==> src/rtl/ni_packetizer_if.sv <==
// Bundle of the core request, payload and switch-controller flit channels
// seen by the NI packetizer. The core/switch side uses the master modport,
// the packetizer uses the slave modport.
`timescale 1ns/1ps

interface ni_packetizer_if #(
    parameter int FLIT_W = 8,
    parameter int LEN_W  = 3
);
    // Packet request from the local core
    logic              core_req;
    logic [1:0]        core_dest;
    logic [LEN_W-1:0]  core_len;
    logic              core_ack;

    // Payload byte stream from the local core
    logic [FLIT_W-1:0] pl_data;
    logic              pl_valid;
    logic              pl_ready;

    // Flit channel towards the switch controller
    logic              noc_ready;
    logic              flit_valid;
    logic [FLIT_W-1:0] flit_out_NI;

    // Status pulses and level
    logic              busy;
    logic              pkt_done;
    logic              len_err;
    logic              rsv_err;

    modport master (
        output core_req, core_dest, core_len,
        output pl_data, pl_valid,
        output noc_ready,
        input  core_ack, pl_ready, flit_valid, flit_out_NI,
        input  busy, pkt_done, len_err, rsv_err
    );

    modport slave (
        input  core_req, core_dest, core_len,
        input  pl_data, pl_valid,
        input  noc_ready,
        output core_ack, pl_ready, flit_valid, flit_out_NI,
        output busy, pkt_done, len_err, rsv_err
    );
endinterface

==> src/rtl/ni_packetizer.sv <==
// NI transmit packetizer: turns a core request plus payload bytes into a
// head flit, body flits and a trailer flit for the router switch controller,
// honouring noc_ready backpressure and blanking the bus when idle.
`timescale 1ns/1ps

module ni_packetizer #(
    parameter int                FLIT_W   = 8,
    parameter int                LEN_W    = 3,
    parameter int                MAX_LEN  = 4,
    parameter logic [5:0]        HEAD_TAG = 6'b101111,
    parameter logic [FLIT_W-1:0] TRAILER  = 8'hFF,
    parameter logic [FLIT_W-1:0] RSV_SUB  = 8'h7F
) (
    input  logic              clk,
    input  logic              rst,
    ni_packetizer_if.slave    bus
);

    typedef enum logic [1:0] {
        IDLE  = 2'd0,
        HEAD  = 2'd1,
        BODY  = 2'd2,
        TRAIL = 2'd3
    } state_e;

    state_e            state_q, state_d;

    // The destination is captured straight into the head flit held in the
    // output register, so only the remaining payload count needs its own flop.
    logic [LEN_W-1:0]  rem_q, rem_d;
    logic [FLIT_W-1:0] flit_q, flit_d;
    logic              flit_valid_q, flit_valid_d;
    logic              core_ack_q, core_ack_d;
    logic              pkt_done_q, pkt_done_d;
    logic              len_err_q, len_err_d;
    logic              rsv_err_q, rsv_err_d;
    logic              busy_q, busy_d;

    logic              xfer;
    logic              len_ok;
    logic              req_take;
    logic              pl_ready_w;
    logic              accept;
    logic              pl_rsv;
    logic [FLIT_W-1:0] pl_byte;
    logic              load_trailer;

    // A flit leaves the output register on this edge
    assign xfer = flit_valid_q && bus.noc_ready;

    assign len_ok = (bus.core_len != '0) && (bus.core_len <= LEN_W'(MAX_LEN));

    // A held core_req must not be consumed twice: the core only sees the
    // registered ack one cycle late, so skip the cycle in which ack is high.
    assign req_take = (state_q == IDLE) && bus.core_req && !core_ack_q;

    // Payload may enter whenever the output register is free or draining,
    // including the head cycle so body flits follow the head back-to-back.
    assign pl_ready_w = ((state_q == HEAD) || (state_q == BODY)) &&
                        (rem_q != '0) && (!flit_valid_q || bus.noc_ready);
    assign accept     = pl_ready_w && bus.pl_valid;

    // Bytes that would alias the idle, trailer or head encodings are replaced
    assign pl_rsv  = (bus.pl_data == '0) || (bus.pl_data == '1) ||
                     (bus.pl_data[FLIT_W-1 -: 6] == HEAD_TAG);
    assign pl_byte = pl_rsv ? RSV_SUB : bus.pl_data;

    // Trailer goes out once the payload count is exhausted and the register frees up
    assign load_trailer = (state_q == BODY) && (rem_q == '0) &&
                          (!flit_valid_q || bus.noc_ready);

    // State and output registers with synchronous reset to an empty, idle NI
    always_ff @(posedge clk) begin
        if (rst) begin
            state_q      <= IDLE;
            rem_q        <= '0;
            flit_q       <= '0;
            flit_valid_q <= 1'b0;
            core_ack_q   <= 1'b0;
            pkt_done_q   <= 1'b0;
            len_err_q    <= 1'b0;
            rsv_err_q    <= 1'b0;
            busy_q       <= 1'b0;
        end else begin
            state_q      <= state_d;
            rem_q        <= rem_d;
            flit_q       <= flit_d;
            flit_valid_q <= flit_valid_d;
            core_ack_q   <= core_ack_d;
            pkt_done_q   <= pkt_done_d;
            len_err_q    <= len_err_d;
            rsv_err_q    <= rsv_err_d;
            busy_q       <= busy_d;
        end
    end

    // Next-state sequencing through head, body and trailer phases
    always_comb begin
        state_d = state_q;
        case (state_q)
            IDLE: begin
                if (req_take && len_ok) begin
                    state_d = HEAD;
                end
            end
            HEAD: begin
                if (xfer) begin
                    state_d = BODY;
                end
            end
            BODY: begin
                if (load_trailer) begin
                    state_d = TRAIL;
                end
            end
            TRAIL: begin
                if (xfer) begin
                    state_d = IDLE;
                end
            end
            default: state_d = IDLE;
        endcase
    end

    // Output register, payload counter and status pulse updates per state
    always_comb begin
        rem_d        = rem_q;
        flit_d       = flit_q;
        flit_valid_d = flit_valid_q;
        core_ack_d   = 1'b0;
        pkt_done_d   = 1'b0;
        len_err_d    = 1'b0;
        rsv_err_d    = 1'b0;
        case (state_q)
            IDLE: begin
                if (req_take) begin
                    core_ack_d = 1'b1;
                    if (len_ok) begin
                        rem_d        = bus.core_len;
                        flit_d       = FLIT_W'({HEAD_TAG, bus.core_dest});
                        flit_valid_d = 1'b1;
                    end else begin
                        len_err_d = 1'b1;
                    end
                end
            end
            HEAD, BODY: begin
                if (accept) begin
                    flit_d       = pl_byte;
                    flit_valid_d = 1'b1;
                    rem_d        = rem_q - LEN_W'(1);
                    rsv_err_d    = pl_rsv;
                end else if (load_trailer) begin
                    flit_d       = TRAILER;
                    flit_valid_d = 1'b1;
                end else if (xfer) begin
                    flit_d       = '0;
                    flit_valid_d = 1'b0;
                end
            end
            TRAIL: begin
                if (xfer) begin
                    flit_d       = '0;
                    flit_valid_d = 1'b0;
                    pkt_done_d   = 1'b1;
                end
            end
            default: begin
                flit_d       = '0;
                flit_valid_d = 1'b0;
            end
        endcase
        busy_d = (state_d != IDLE);
    end

    assign bus.core_ack    = core_ack_q;
    assign bus.pl_ready    = pl_ready_w;
    assign bus.flit_valid  = flit_valid_q;
    assign bus.flit_out_NI = flit_q;
    assign bus.busy        = busy_q;
    assign bus.pkt_done    = pkt_done_q;
    assign bus.len_err     = len_err_q;
    assign bus.rsv_err     = rsv_err_q;

    // A stalled flit must stay put until the controller takes it
    a_hold_under_stall: assert property (@(posedge clk) disable iff (rst)
        (flit_valid_q && !bus.noc_ready) |=> (flit_valid_q && $stable(flit_q)));

    // The bus is blanked whenever no flit is offered
    a_blank_when_idle: assert property (@(posedge clk) disable iff (rst)
        !flit_valid_q |-> (flit_q == '0));

    // busy mirrors the state register
    a_busy_matches_state: assert property (@(posedge clk) disable iff (rst)
        busy_q == (state_q != IDLE));

    // A rejection is always reported together with the ack
    a_len_err_with_ack: assert property (@(posedge clk) disable iff (rst)
        len_err_q |-> core_ack_q);

endmodule

==> src/flat_wrapper.sv <==
// flat-port wrapper written by rule: the top's interface ports become plain ports
module ni_packetizer_flat 
#(
    parameter int                FLIT_W   = 8,
    parameter int                LEN_W    = 3,
    parameter int                MAX_LEN  = 4,
    parameter logic [5:0]        HEAD_TAG = 6'b101111,
    parameter logic [FLIT_W-1:0] TRAILER  = 8'hFF,
    parameter logic [FLIT_W-1:0] RSV_SUB  = 8'h7F
)
  (clk, rst, bus_core_req, bus_core_dest, bus_core_len, bus_pl_data, bus_pl_valid, bus_noc_ready, bus_core_ack, bus_pl_ready, bus_flit_valid, bus_flit_out_NI, bus_busy, bus_pkt_done, bus_len_err, bus_rsv_err);
  ni_packetizer_if #(.FLIT_W(FLIT_W), .LEN_W(LEN_W)) bus_i ();
  input  logic clk;
  input  logic rst;
  input wire logic [$bits(bus_i.core_req)-1:0] bus_core_req;
  input wire logic [$bits(bus_i.core_dest)-1:0] bus_core_dest;
  input wire logic [$bits(bus_i.core_len)-1:0] bus_core_len;
  input wire logic [$bits(bus_i.pl_data)-1:0] bus_pl_data;
  input wire logic [$bits(bus_i.pl_valid)-1:0] bus_pl_valid;
  input wire logic [$bits(bus_i.noc_ready)-1:0] bus_noc_ready;
  output wire logic [$bits(bus_i.core_ack)-1:0] bus_core_ack;
  output wire logic [$bits(bus_i.pl_ready)-1:0] bus_pl_ready;
  output wire logic [$bits(bus_i.flit_valid)-1:0] bus_flit_valid;
  output wire logic [$bits(bus_i.flit_out_NI)-1:0] bus_flit_out_NI;
  output wire logic [$bits(bus_i.busy)-1:0] bus_busy;
  output wire logic [$bits(bus_i.pkt_done)-1:0] bus_pkt_done;
  output wire logic [$bits(bus_i.len_err)-1:0] bus_len_err;
  output wire logic [$bits(bus_i.rsv_err)-1:0] bus_rsv_err;
  assign bus_i.core_req = bus_core_req;
  assign bus_i.core_dest = bus_core_dest;
  assign bus_i.core_len = bus_core_len;
  assign bus_i.pl_data = bus_pl_data;
  assign bus_i.pl_valid = bus_pl_valid;
  assign bus_i.noc_ready = bus_noc_ready;
  assign bus_core_ack = bus_i.core_ack;
  assign bus_pl_ready = bus_i.pl_ready;
  assign bus_flit_valid = bus_i.flit_valid;
  assign bus_flit_out_NI = bus_i.flit_out_NI;
  assign bus_busy = bus_i.busy;
  assign bus_pkt_done = bus_i.pkt_done;
  assign bus_len_err = bus_i.len_err;
  assign bus_rsv_err = bus_i.rsv_err;
  ni_packetizer #(.FLIT_W(FLIT_W), .LEN_W(LEN_W), .MAX_LEN(MAX_LEN), .HEAD_TAG(HEAD_TAG), .TRAILER(TRAILER), .RSV_SUB(RSV_SUB)) u_core (.clk(clk), .rst(rst), .bus(bus_i));
endmodule
==> config.mk <==
export PLATFORM = asap7
export DESIGN_NAME = ni_packetizer_flat
export DESIGN_NICKNAME = d
export VERILOG_FILES = /design/src/rtl/ni_packetizer_if.sv /design/src/rtl/ni_packetizer.sv /design/src/flat_wrapper.sv
export SDC_FILE = /design/constraint.sdc
export NUM_CORES = 1
export LEC_CHECK = 0
export ABC_CLOCK_PERIOD_IN_PS = 238
export BUFFER_PORTS_ARGS = -buffer_cell BUFx2_ASAP7_75t_R
export CAP_MARGIN = 30
export CELL_PAD_IN_SITES_DETAIL_PLACEMENT = 0
export CELL_PAD_IN_SITES_GLOBAL_PLACEMENT = 1
export CORE_UTILIZATION = 38
export CORNER = BC
export DETAILED_ROUTE_END_ITERATION = 6
export GPL_ROUTABILITY_DRIVEN = 0
export PLACE_DENSITY = 0.8
export SYNTH_ARGS = -nofsm -noshare
export SYNTH_HDL_FRONTEND = slang
export SYNTH_SLANG_ARGS = --single-unit
==> constraint.sdc <==
# times in ps, capacitances in fF
create_clock -name clk -period 238 [get_ports clk]
set_input_delay 23.8 -clock clk [delete_from_list [all_inputs] [get_ports clk]]
set_output_delay 23.8 -clock clk [all_outputs]
set_load 1 [all_outputs]
* Yosys cells after proc, flatten, opt, wreduce, memory -nomap -nowiden
Index checks and enable logic that the tools add are counted.
Storage, ports and cells: register bits after elaboration 19, input bits 18
Operators by class: add/subtract/negate cells 1, order comparisons 1, equal/unequal tests 8, multiplexer cells 25, bitwise gates (word level) 5, reduce and logical (&&, ||, !) cells 30
Operators with widths (count):
- 8-bit 2-to-1 mux | 6
- 8-bit one-hot mux with 3 select lines | 1
- 1-bit logical AND | 10
- 3-bit 2-to-1 mux | 3
- 8-bit == test (second input constant) | 1
- 8-bit zero test | 1
- 1-bit 2-to-1 mux | 8
- 2-bit 2-to-1 mux | 4
- 2-bit one-hot mux with 4 select lines | 1
- 6-bit == test (second input constant) | 1
- 2-bit by 1-bit != test with 1-bit output (second input constant) | 3
- 3-bit one-hot mux with 2 select lines | 1
- 3-bit nonzero test | 2
- 2-bit OR reduction | 3
- 3-bit OR reduction | 2
- 1-bit inverter | 5
- 2-bit == test (second input constant) | 2
- 1-bit logical OR | 4
- 4-bit AND reduction | 1
- 2-bit nonzero test | 2
- 3-bit <= comparator (second input constant) | 1
- 3-bit zero test | 1
- 1-bit one-hot mux with 3 select lines | 1
- 3-bit by 1-bit subtractor with 3-bit output (second input constant) | 1
- other kinds (4) | 5

* Longest topological paths before layout
Gate-level depths: netlist (run 1).
word-level depth 7, depth in mapped cells 8, depth with buffers taken out 5

* Worst setup path before layout (run 1)
Ideal clock, no wire load.
path type register to register, from register u_core.state_q[0], to register u_core.flit_q[0] (netlist: u_core.bus.flit_out_NI[0]), arrival 184.4 ps, data required time 222.8 ps, slack 38.5 ps, cell stages (with the launch flop) 9, cells stage by stage DFFHQNx1 BUFx6f XOR2x1 AND4x1 BUFx6f OR2x2 BUFx6f OA21x2 OA31x2
On the way: word-level cells in the longest chain between the ends 7, elaborated cells on any way between the ends 19
RTL lines:
- start: declaration | RTL line ni_packetizer.sv:26 | state_e state_q, state_d;
- start signal: assignment | RTL line ni_packetizer.sv:85 | state_q <= state_d;
- 2-bit by 1-bit == test with 1-bit output or 2-bit == test (tied branches) | RTL line ni_packetizer.sv:59, ni_packetizer.sv:134, ni_packetizer.sv:69
- 1-bit logical OR | RTL line ni_packetizer.sv:59 | assign pl_ready_w = ((state_q == HEAD) || (state_q == BODY)) &&
- 1-bit logical AND | RTL line ni_packetizer.sv:59
- 1-bit logical AND | RTL line ni_packetizer.sv:60 | (rem_q != '0) && (!flit_valid_q || bus.noc_ready);
- 1-bit logical AND | RTL line ni_packetizer.sv:61 | assign accept = pl_ready_w && bus.pl_valid;
- 8-bit 2-to-1 mux | RTL line ni_packetizer.sv:148 | if (accept) begin
- 8-bit one-hot mux with 3 select lines | RTL line ni_packetizer.sv:134 | case (state_q)
- end signal: assignment | RTL line ni_packetizer.sv:87 | flit_q <= flit_d;
- end: declaration | RTL line ni_packetizer.sv:31 | logic [FLIT_W-1:0] flit_q, flit_d;
Several ways; a longest one is shown, not always the timed one. A chain may end at the register's enable or synchronous reset.

* Final worst setup path (run 1)
from register u_core.state_q[1], to register u_core.flit_q[1] (netlist: u_core.bus.flit_out_NI[1])
The elaborated chain is that of the path after synthesis.

==> results.json, run 1 <==
{
  "outcome": "complete, no violations",
  "skew_ps": 2.82,
  "max_cap_violations": 0,
  "ys_ff_latch": 19,
  "wl_per_cell_microns": 1.51,
  "totalPowerFinal_uw": 441,
  "whs_path_depth": 2,
  "hold_buffers": 0,
  "grt_usage_pct": 5.49,
  "yosysSeqAreaShare_pct": 32.2,
  "min_period_ps": 204,
  "grt_overflow": 0,
  "max_slew_margin_pct": 83.5,
  "cts_tree": "built",
  "post_synth_num_cell_types": 30,
  "dr.pass1.iters": 3,
  "postRouteAntennaNets": 0,
  "r2r-end": "u_core.bus.flit_out_NI[1]",
  "cts.clk_slew.worst_paths_ps": 24,
  "final_hold_viol_count": 0,
  "worstSetupPathType": "flop to flop",
  "cts_setup_buffers": 0,
  "setup_violations": 0,
  "finalCritPeriodShare_pct": 85.9,
  "grt_pass1_vias": 1304,
  "worstHoldEndpoint": "u_core.bus.flit_valid",
  "crit_chain": "XOR2x1 -> AND4x1 -> OR2x2 -> OA21x2 -> OA31x2",
  "die_y_microns": 8.73,
  "yosysWarnings": 1,
  "layout-drive-gt1-share_pct": 41.5,
  "avgSynthCellArea_sq_um": 0.123,
  "diodes": 0,
  "cpLargestDelayFamily": "simple AND/OR/NAND/NOR gates",
  "vias_per_cell": 6.04,
  "fill_cells": 245,
  "syn_area_sq_um": 17.2,
  "die_area_sq_um": 76.2,
  "initial_utilization_pct": 39.7,
  "std_cell_rows": 24,
  "clock_latency_ps": 34,
  "clock_path_buffers": 2,
  "worstRegToRegCells": 5,
  "internal_power_uw": 286,
  "cts_root_buffer": "BUFx2",
  "stdcell_area_sq_um": 20.6,
  "cts_resized": 0,
  "fmax_mhz": 4890,
  "die_x_microns": 8.73,
  "vias": 1322,
  "syn2layout_area_growth_pct": 19.6,
  "cp.required_ps": 264,
  "swShare_pct": 35.2,
  "grt_pass1_wl_microns": 544,
  "reg2reg_from": "u_core.state_q[1]",
  "crit_fanout": 7,
  "fin_util_pct": 47.5,
  "cpMaxStageDelayCell": "DFFHQNx1",
  "p_per_area_mw_per_mm2": 21400,
  "p_leak_nw": 12.0,
  "p_sw_uw": 155,
  "p_clk_share_pct": 13.4,
  "hold_path_class": "input port to flop",
  "synthCells": 140,
  "start_kind": "flop",
  "pin_count": 33,
  "drc_errors": 0,
  "htreeDepth": 1,
  "min_from": "rst",
  "arrival_ps": 231,
  "finalNetCount": 190,
  "port_buffers": 32,
  "wl_microns": 331,
  "core_sq_um": 43.4,
  "p_seq_share_pct": 40.2,
  "power_frac_comb_pct": 46.4,
  "tns_ps": 0,
  "drt_iter0_drc": 47,
  "max_stage_delay_ps": 59,
  "placed_area_sq_um": 20.3,
  "end_kind": "flop",
  "whs_ps": 5.24,
  "vdd_drop_max_v": 0.00300,
  "cts_buffers": 3,
  "drv_slew": 0,
  "grt_start_max_net_pins": 11,
  "max_slew.worst_pin.slew_ps": 53.0,
  "dpl.hpwl_microns": 273,
  "cts_sinks": 19,
  "crit_buf_inv": 0,
  "rsz0062_at_grt": "no",
  "r2r_setup_slack_ps": 34,
  "syn_nets": 158
}
==> through the flow <==
| stage | setup WS, ps | instances |
|---|---|---|
| finish | 33.6 | 219 |
| global route | 29.3 | 219 |
| CTS | 34.5 | 219 |
| detailed placement | 32.7 | 215 |
| global placement | 35.4 | 215 |
| floorplan | 38.5 | 140 |
==> synthesized netlist by cell type <==
| cell | number | area (sq um) |
|---|---|---|
| DFFHQNx1 | 19 | 5.54 |
| BUFx3 | 2 | 0.175 |
| OR5x1 | 1 | 0.117 |
| XOR2x1 | 1 | 0.175 |
| AO21x1 | 12 | 1.05 |
| AND4x1 | 3 | 0.306 |
| BUFx2 | 2 | 0.146 |
| AO221x1 | 1 | 0.146 |
| OR4x1 | 3 | 0.306 |
| AND2x2 | 10 | 0.875 |
| OA21x2 | 9 | 0.919 |
| OA211x2 | 4 | 0.467 |
| OAI22x1 | 2 | 0.292 |
| OA31x2 | 2 | 0.437 |
| AO22x1 | 1 | 0.131 |
| AOI221x1 | 1 | 0.204 |
| AND5x1 | 1 | 0.117 |
| AND3x1 | 4 | 0.350 |
| NOR2x1 | 4 | 0.350 |
| OR2x2 | 5 | 0.437 |
| OAI21x1 | 6 | 0.700 |
| AOI211x1 | 2 | 0.350 |
| INVx1 | 22 | 0.962 |
| XNOR2x2 | 1 | 0.160 |
| AOI21x1 | 5 | 0.583 |
| OR3x1 | 4 | 0.350 |
| NAND3x1 | 2 | 0.321 |
| BUFx6f | 4 | 0.583 |
| OA22x2 | 1 | 0.146 |
| NAND2x1 | 6 | 0.525 |
==> worst max path at each step <==
stage / to / depth (start not counted) / from / slack [ps]
after detailed placement: u_core.bus.flit_out_NI[1] / 5 / u_core.state_q[1] / 33
final: u_core.bus.flit_out_NI[1] / 5 / u_core.state_q[1] / 34
after global placement: u_core.bus.flit_out_NI[4] / 5 / u_core.state_q[1] / 35
after global routing: u_core.bus.flit_out_NI[1] / 5 / u_core.state_q[1] / 29
after CTS: u_core.bus.flit_out_NI[1] / 5 / u_core.state_q[1] / 34
after floorplan: u_core.bus.flit_out_NI[0] / 8 / u_core.state_q[0] / 38
==> layout by cell type (no fill, tap or decap), types with 3 or more instances in the layout <==
master,synthesis,final
AND2x2,10,10
AOI21x1,5,5
NAND2x1,6,6
OA211x2,4,4
OA21x2,9,9
AND3x1,4,4
AO21x1,12,12
DFFHQNx1,19,19
OAI21x1,6,6
OR3x1,4,4
BUFx2,2,36
AND4x1,3,3
BUFx3,2,3
INVx1,22,22
NOR2x1,4,4
OR4x1,3,3
OR2x2,5,5
==> sequential cells by signal (all words and copies together), names as in the netlist <==
signal and count:
u_core.bus.pkt_done 1, u_core.bus.len_err 1, u_core.bus.core_ack 1, u_core.bus.flit_out_NI 8, u_core.bus.busy 1, u_core.rem_q 3, u_core.bus.rsv_err 1, u_core.bus.flit_valid 1
u_core.state_q 2
==> power groups by stage <==
stage	registers [mW]	logic [mW]	clock network (mW)
2_1_floorplan	0.176	0.176	0
3_3_place_gp	0.182	0.203	0
3_5_place_dp	0.182	0.205	0
4_1_cts	0.177	0.206	0.0603
5_1_grt	0.179	0.214	0.0632
6_report	0.177	0.204	0.0592
==> kinds of logic after synthesis <==
kind of cell | share of synthesized area, %
AO/OA/AOI/OAI | 31.5
buffers and inverters | 10.8
XOR/XNOR | 1.95
flip-flops | 32.2
AND/OR/NAND/NOR | 23.5
==> per-layer routing <==
metal / track usage (%) / wire length, microns / up-vias
M2: 11.8 / 123 / 668
M1: - / - / 540
M6: 0 / 0 / 0
M4: 1.98 / 29 / 28
M7: 0 / 0 / -
M5: 2.69 / 25 / 0
M3: 10.4 / 152 / 86
==> area by class of cell <==
type	instances	area (sq um)	share of cell area (%)
multi-input combinational	91	9.81	47.6
clock buffer	4	0.292	1.42
tap	48	1.40	6.79
inverter	22	0.962	4.67
sequential	19	5.54	26.9
timing repair buffer	35	2.60	12.6
Power figures use the tool's default switching activity.
==> run 2: changes to the inputs <==
--- a/config.mk
+++ b/config.mk
@@ -10,11 +10,11 @@
 export CAP_MARGIN = 30
 export CELL_PAD_IN_SITES_DETAIL_PLACEMENT = 0
 export CELL_PAD_IN_SITES_GLOBAL_PLACEMENT = 1
-export CORE_UTILIZATION = 38
+export CORE_UTILIZATION = 23
 export CORNER = BC
 export DETAILED_ROUTE_END_ITERATION = 6
 export GPL_ROUTABILITY_DRIVEN = 0
-export PLACE_DENSITY = 0.8
+export PLACE_DENSITY = 0.55
 export SYNTH_ARGS = -nofsm -noshare
 export SYNTH_HDL_FRONTEND = slang
 export SYNTH_SLANG_ARGS = --single-unit
==> results.json, run 2 (synthesis results as in run 1) <==
{
  "drc_errors": 0,
  "dr.pass1.iters": 2,
  "crit_fanout": 7,
  "clock_latency_ps": 35,
  "r2r-end": "u_core.bus.flit_out_NI[0]",
  "diodes": 0,
  "rsz0062_at_grt": "no",
  "grt_pass1_vias": 1285,
  "worstSetupPathType": "flop to flop",
  "postRouteAntennaNets": 0,
  "clock_path_buffers": 2,
  "hold_buffers": 0,
  "layout_commonest_cell": "BUFx2",
  "min_from": "rst",
  "whs_path_depth": 2,
  "drv_slew": 0,
  "wl_m4_microns": 21,
  "std_cell_rows": 31,
  "syn2layout_area_growth_pct": 22.9,
  "layout-drive-gt1-share_pct": 41.5,
  "crit_buf_inv": 1,
  "dpl.hpwl_microns": 307,
  "tns_ps": 0,
  "core_sq_um": 71.9,
  "min_period_ps": 211,
  "cp.depth": 6,
  "start_kind": "flop",
  "worstHoldEndpoint": "u_core.bus.flit_valid",
  "hold_path_class": "input port to flop",
  "grt_usage_pct": 4.12,
  "arrival_ps": 239,
  "max_slew_margin_pct": 83.1,
  "end_kind": "flop",
  "cts_resized": 0,
  "vias_per_cell": 5.74,
  "placed_area_sq_um": 20.7,
  "m3WireLength_microns": 183,
  "top_layer_used": "M5",
  "cp.required_ps": 265,
  "initial_utilization_pct": 24.0,
  "fmax_mhz": 4730,
  "p_leak_nw": 12.2,
  "p_per_area_mw_per_mm2": 22100,
  "dp.cells": 229,
  "finalNetCount": 190,
  "r2r_setup_slack_ps": 27,
  "grt_start_max_net_pins": 12,
  "mostFrequentLayoutCells": "BUFx2, INVx1, DFFHQNx1",
  "vias": 1338,
  "cts_buffers": 3,
  "skew_ps": 3.12,
  "port_buffers": 32,
  "whs_ps": 3.34,
  "max_stage_delay_ps": 59,
  "outcome": "complete, no violations",
  "grt_overflow": 0,
  "cpLargestDelayFamily": "flip-flops",
  "cts_tree": "built",
  "max_cap_violations": 0,
  "die_area_sq_um": 113,
  "wl_microns": 377,
  "finalCritPeriodShare_pct": 88.8,
  "htreeDepth": 1,
  "cts.clk_slew.worst_paths_ps": 28,
  "wl_per_cell_microns": 1.62,
  "cts_sinks": 19,
  "die_y_microns": 10.7,
  "max_slew.worst_pin.slew_ps": 54.0,
  "final_hold_viol_count": 0,
  "crit_chain": "XOR2x1 -> AND4x1 -> BUFx3 -> OR3x1 -> AOI21x1 -> OA31x2",
  "reg2reg_from": "u_core.state_q[1]",
  "worstRegToRegCells": 6,
  "setup_violations": 0,
  "cts_setup_buffers": 0,
  "stdcell_area_sq_um": 21.2,
  "grt_pass1_wl_microns": 587,
  "wl_m2_microns": 138,
  "finalNonFillerCells": 233,
  "pin_count": 33,
  "drt_iter0_drc": 20,
  "die_x_microns": 10.7,
  "vdd_drop_max_v": 0.00293,
  "largest_reg_flops": 8,
  "cts_root_buffer": "BUFx2",
  "cpMaxStageDelayCell": "DFFHQNx1"
}
==> run 2: changes by cell type in the layout (fill, tap and decap cells not counted) <==
cell    delta
BUFx12     +1
BUFx2      -1
==> run 2: final cells by class <==
class                   instances  area [sq um]
clock buffers                   4         0.452
fillers                       330          50.7
well taps                      62          1.81
flip-flops and latches         19          5.54
inverters                      22         0.962
repair buffers                 35          2.60
multi-input cells              91          9.81
==> run 2: through the flow <==
stage	total power, mW	worst slack, ps	util (%)
floorplan	0.352	38.5	-
global route	0.484	21.2	29.5
detailed placement	0.387	27.2	28.8
finish	0.468	26.7	29.5
global placement	0.387	30.4	28.8
CTS	0.472	27.4	29.5
==> run 2: worst max path at each step <==
stage / end / start / slack [ps]
global route: u_core.bus.flit_out_NI[0] / u_core.state_q[1] / 21
detailed placement: u_core.bus.flit_out_NI[0] / u_core.state_q[1] / 27
global placement: u_core.bus.flit_out_NI[1] / u_core.state_q[1] / 30
CTS: u_core.bus.flit_out_NI[0] / u_core.state_q[1] / 27
finish: u_core.bus.flit_out_NI[0] / u_core.state_q[1] / 27
floorplan: u_core.bus.flit_out_NI[0] / u_core.state_q[0] / 38
==> run 2: routing by layer <==
layer  vias up  track usage [%]
M1         539                -
M2         706             8.34
M3          68             8.33
M4          25            0.902
M5           0             2.48
M6           0                0
M7           -                0
==> run 2: report_power, final <==
group	internal, mW	total [mW]	switching, mW
clock network	0.0456	0.0870	0.0414
logic	0.103	0.203	0.100
registers	0.159	0.179	0.0197
==> run 2: worst register-to-register path, stage by stage (launching register included) <==
cell      delay (ps)
DFFHQNx1          59
XOR2x1            33
AND4x1            28
BUFx3             20
OR3x1             30
AOI21x1           14
OA31x2            20
==> run 3: changes to the inputs <==
--- a/config.mk
+++ b/config.mk
@@ -10,8 +10,11 @@
 export CAP_MARGIN = 30
 export CELL_PAD_IN_SITES_DETAIL_PLACEMENT = 0
 export CELL_PAD_IN_SITES_GLOBAL_PLACEMENT = 1
+export CORE_MARGIN = 0.5
 export CORE_UTILIZATION = 23
 export CORNER = BC
+export CTS_CLUSTER_DIAMETER = 30
+export CTS_CLUSTER_SIZE = 24
 export DETAILED_ROUTE_END_ITERATION = 6
 export GPL_ROUTABILITY_DRIVEN = 0
 export PLACE_DENSITY = 0.55
==> results.json, run 3 (synthesis results as in run 1) <==
{
  "die_area_sq_um": 93.2,
  "hold_path_class": "input port to flop",
  "largest_reg_flops": 8,
  "whs_ps": 2.76,
  "cts_root_buffer": "BUFx2",
  "max_cap_violations": 0,
  "cts_buffers": 3,
  "final_hold_viol_count": 0,
  "grt_pass1_vias": 1298,
  "std_cell_rows": 31,
  "worstSetupPathType": "flop to flop",
  "core_sq_um": 71.9,
  "diodes": 0,
  "max_slew.worst_pin.slew_ps": 55.9,
  "wl_microns": 357,
  "reg2reg_from": "u_core.state_q[1]",
  "finalNetCount": 190,
  "syn2layout_area_growth_pct": 22.9,
  "crit_path_end": "u_core.bus.flit_out_NI[1]",
  "wl_per_cell_microns": 1.53,
  "fill_cells": 340,
  "cp.depth": 5,
  "clock_latency_ps": 35,
  "end_kind": "flop",
  "p_seq_share_pct": 37.7,
  "p_sw_uw": 162,
  "worstRegToRegCells": 5,
  "htreeDepth": 1,
  "die_x_microns": 9.65,
  "fmax_mhz": 4850,
  "p_per_area_mw_per_mm2": 22200,
  "drc_errors": 0,
  "setup_violations": 0,
  "grt_pass1_wl_microns": 560,
  "dpl.hpwl_microns": 288,
  "clock_path_buffers": 2,
  "swShare_pct": 34.4,
  "tns_ps": 0,
  "power_frac_comb_pct": 43.6,
  "p_clk_share_pct": 18.7,
  "cts_tree": "built",
  "internal_power_uw": 309,
  "drt_iter0_drc": 55,
  "fin_util_pct": 29.5,
  "grt_usage_pct": 4.92,
  "cp.required_ps": 265,
  "cpMaxStageDelayCell": "DFFHQNx1",
  "postRouteAntennaNets": 0,
  "outcome": "complete, no violations",
  "finalCritPeriodShare_pct": 86.6,
  "cts_resized": 0,
  "start_kind": "flop",
  "arrival_ps": 233,
  "vdd_drop_max_v": 0.00282,
  "dp.cells": 229,
  "startpoint": "u_core.state_q[1]",
  "mostFrequentLayoutCells": "BUFx2, INVx1, DFFHQNx1",
  "die_y_microns": 9.65,
  "crit_buf_inv": 0,
  "dr.pass1.iters": 3,
  "p_leak_nw": 12.2,
  "layout-drive-gt1-share_pct": 41.5,
  "r2r_setup_slack_ps": 32,
  "cts_sinks": 19,
  "skew_ps": 3.03,
  "drv_slew": 0,
  "r2r-end": "u_core.bus.flit_out_NI[1]",
  "rsz0062_at_grt": "no",
  "cts_setup_buffers": 0,
  "initial_utilization_pct": 24.0,
  "crit_fanout": 7,
  "vias_per_cell": 5.53,
  "crit_chain": "XOR2x1 -> AND4x1 -> OR2x2 -> OA21x2 -> OA31x2",
  "hold_buffers": 0,
  "min_period_ps": 206,
  "placed_area_sq_um": 20.7,
  "max_slew_margin_pct": 82.5,
  "cts.clk_slew.worst_paths_ps": 28,
  "cpLargestDelayFamily": "simple AND/OR/NAND/NOR gates",
  "layout_commonest_cell": "BUFx2",
  "port_buffers": 32,
  "stdcell_area_sq_um": 21.2,
  "pin_count": 33,
  "finalNonFillerCells": 233,
  "grt_overflow": 0,
  "vias": 1289,
  "max_stage_delay_ps": 60,
  "grt_start_max_net_pins": 12
}
run 3: cell counts in the layout (fill, tap and decap cells not counted):
No cell type changed its count.
run 3: worst min-delay path by stage:
stage                    from                         to  slack (ps)  depth (start not counted)
2_1_floorplan  bus_pl_data[3]  u_core.bus.flit_out_NI[3]          32                          2
6_report                  rst      u_core.bus.flit_valid           3                          2
5_1_grt                   rst      u_core.bus.flit_valid           3                          2
4_1_cts                   rst      u_core.bus.flit_valid           3                          2
3_3_place_gp              rst  u_core.bus.flit_out_NI[6]          44                          2
3_5_place_dp              rst  u_core.bus.flit_out_NI[6]          43                          2
run 3: power by group through the flow:
stage                     combinational [mW]  sequential, mW  clock, mW
after global placement                 0.206           0.182          0
after detailed placement               0.206           0.182          0
after global routing                   0.214           0.179     0.0927
after CTS                              0.207           0.178     0.0896
final                                  0.205           0.177     0.0880
after floorplan                        0.176           0.176          0
run 3: metrics by stage:
step | setup slack (ps) | power (mW)
3_3_place_gp | 33.1 | 0.388
4_1_cts | 31.4 | 0.474
6_report | 32.0 | 0.471
5_1_grt | 25.5 | 0.486
3_5_place_dp | 30.7 | 0.389
2_1_floorplan | 38.5 | 0.352
run 3: layout make-up:
class | instances | area (sq um) | share of cell area, %
inverter | 22 | 0.962 | 4.55
timing repair buffer | 35 | 2.60 | 12.3
clock buffer | 4 | 0.452 | 2.13
multi-input combinational | 91 | 9.81 | 46.3
sequential | 19 | 5.54 | 26.2
tap | 62 | 1.81 | 8.54
run 3: metal layers:
metal	vias to the layer above	part of all wire [%]	wire [microns]	global-route usage, %
M4	27	4.8	17	0.863
M3	57	51	181	10.7
M7	-	0	0	0
M5	0	5.6	20	1.89
M2	666	39	138	10.2
M1	539	-	-	-
M6	0	0	0	0
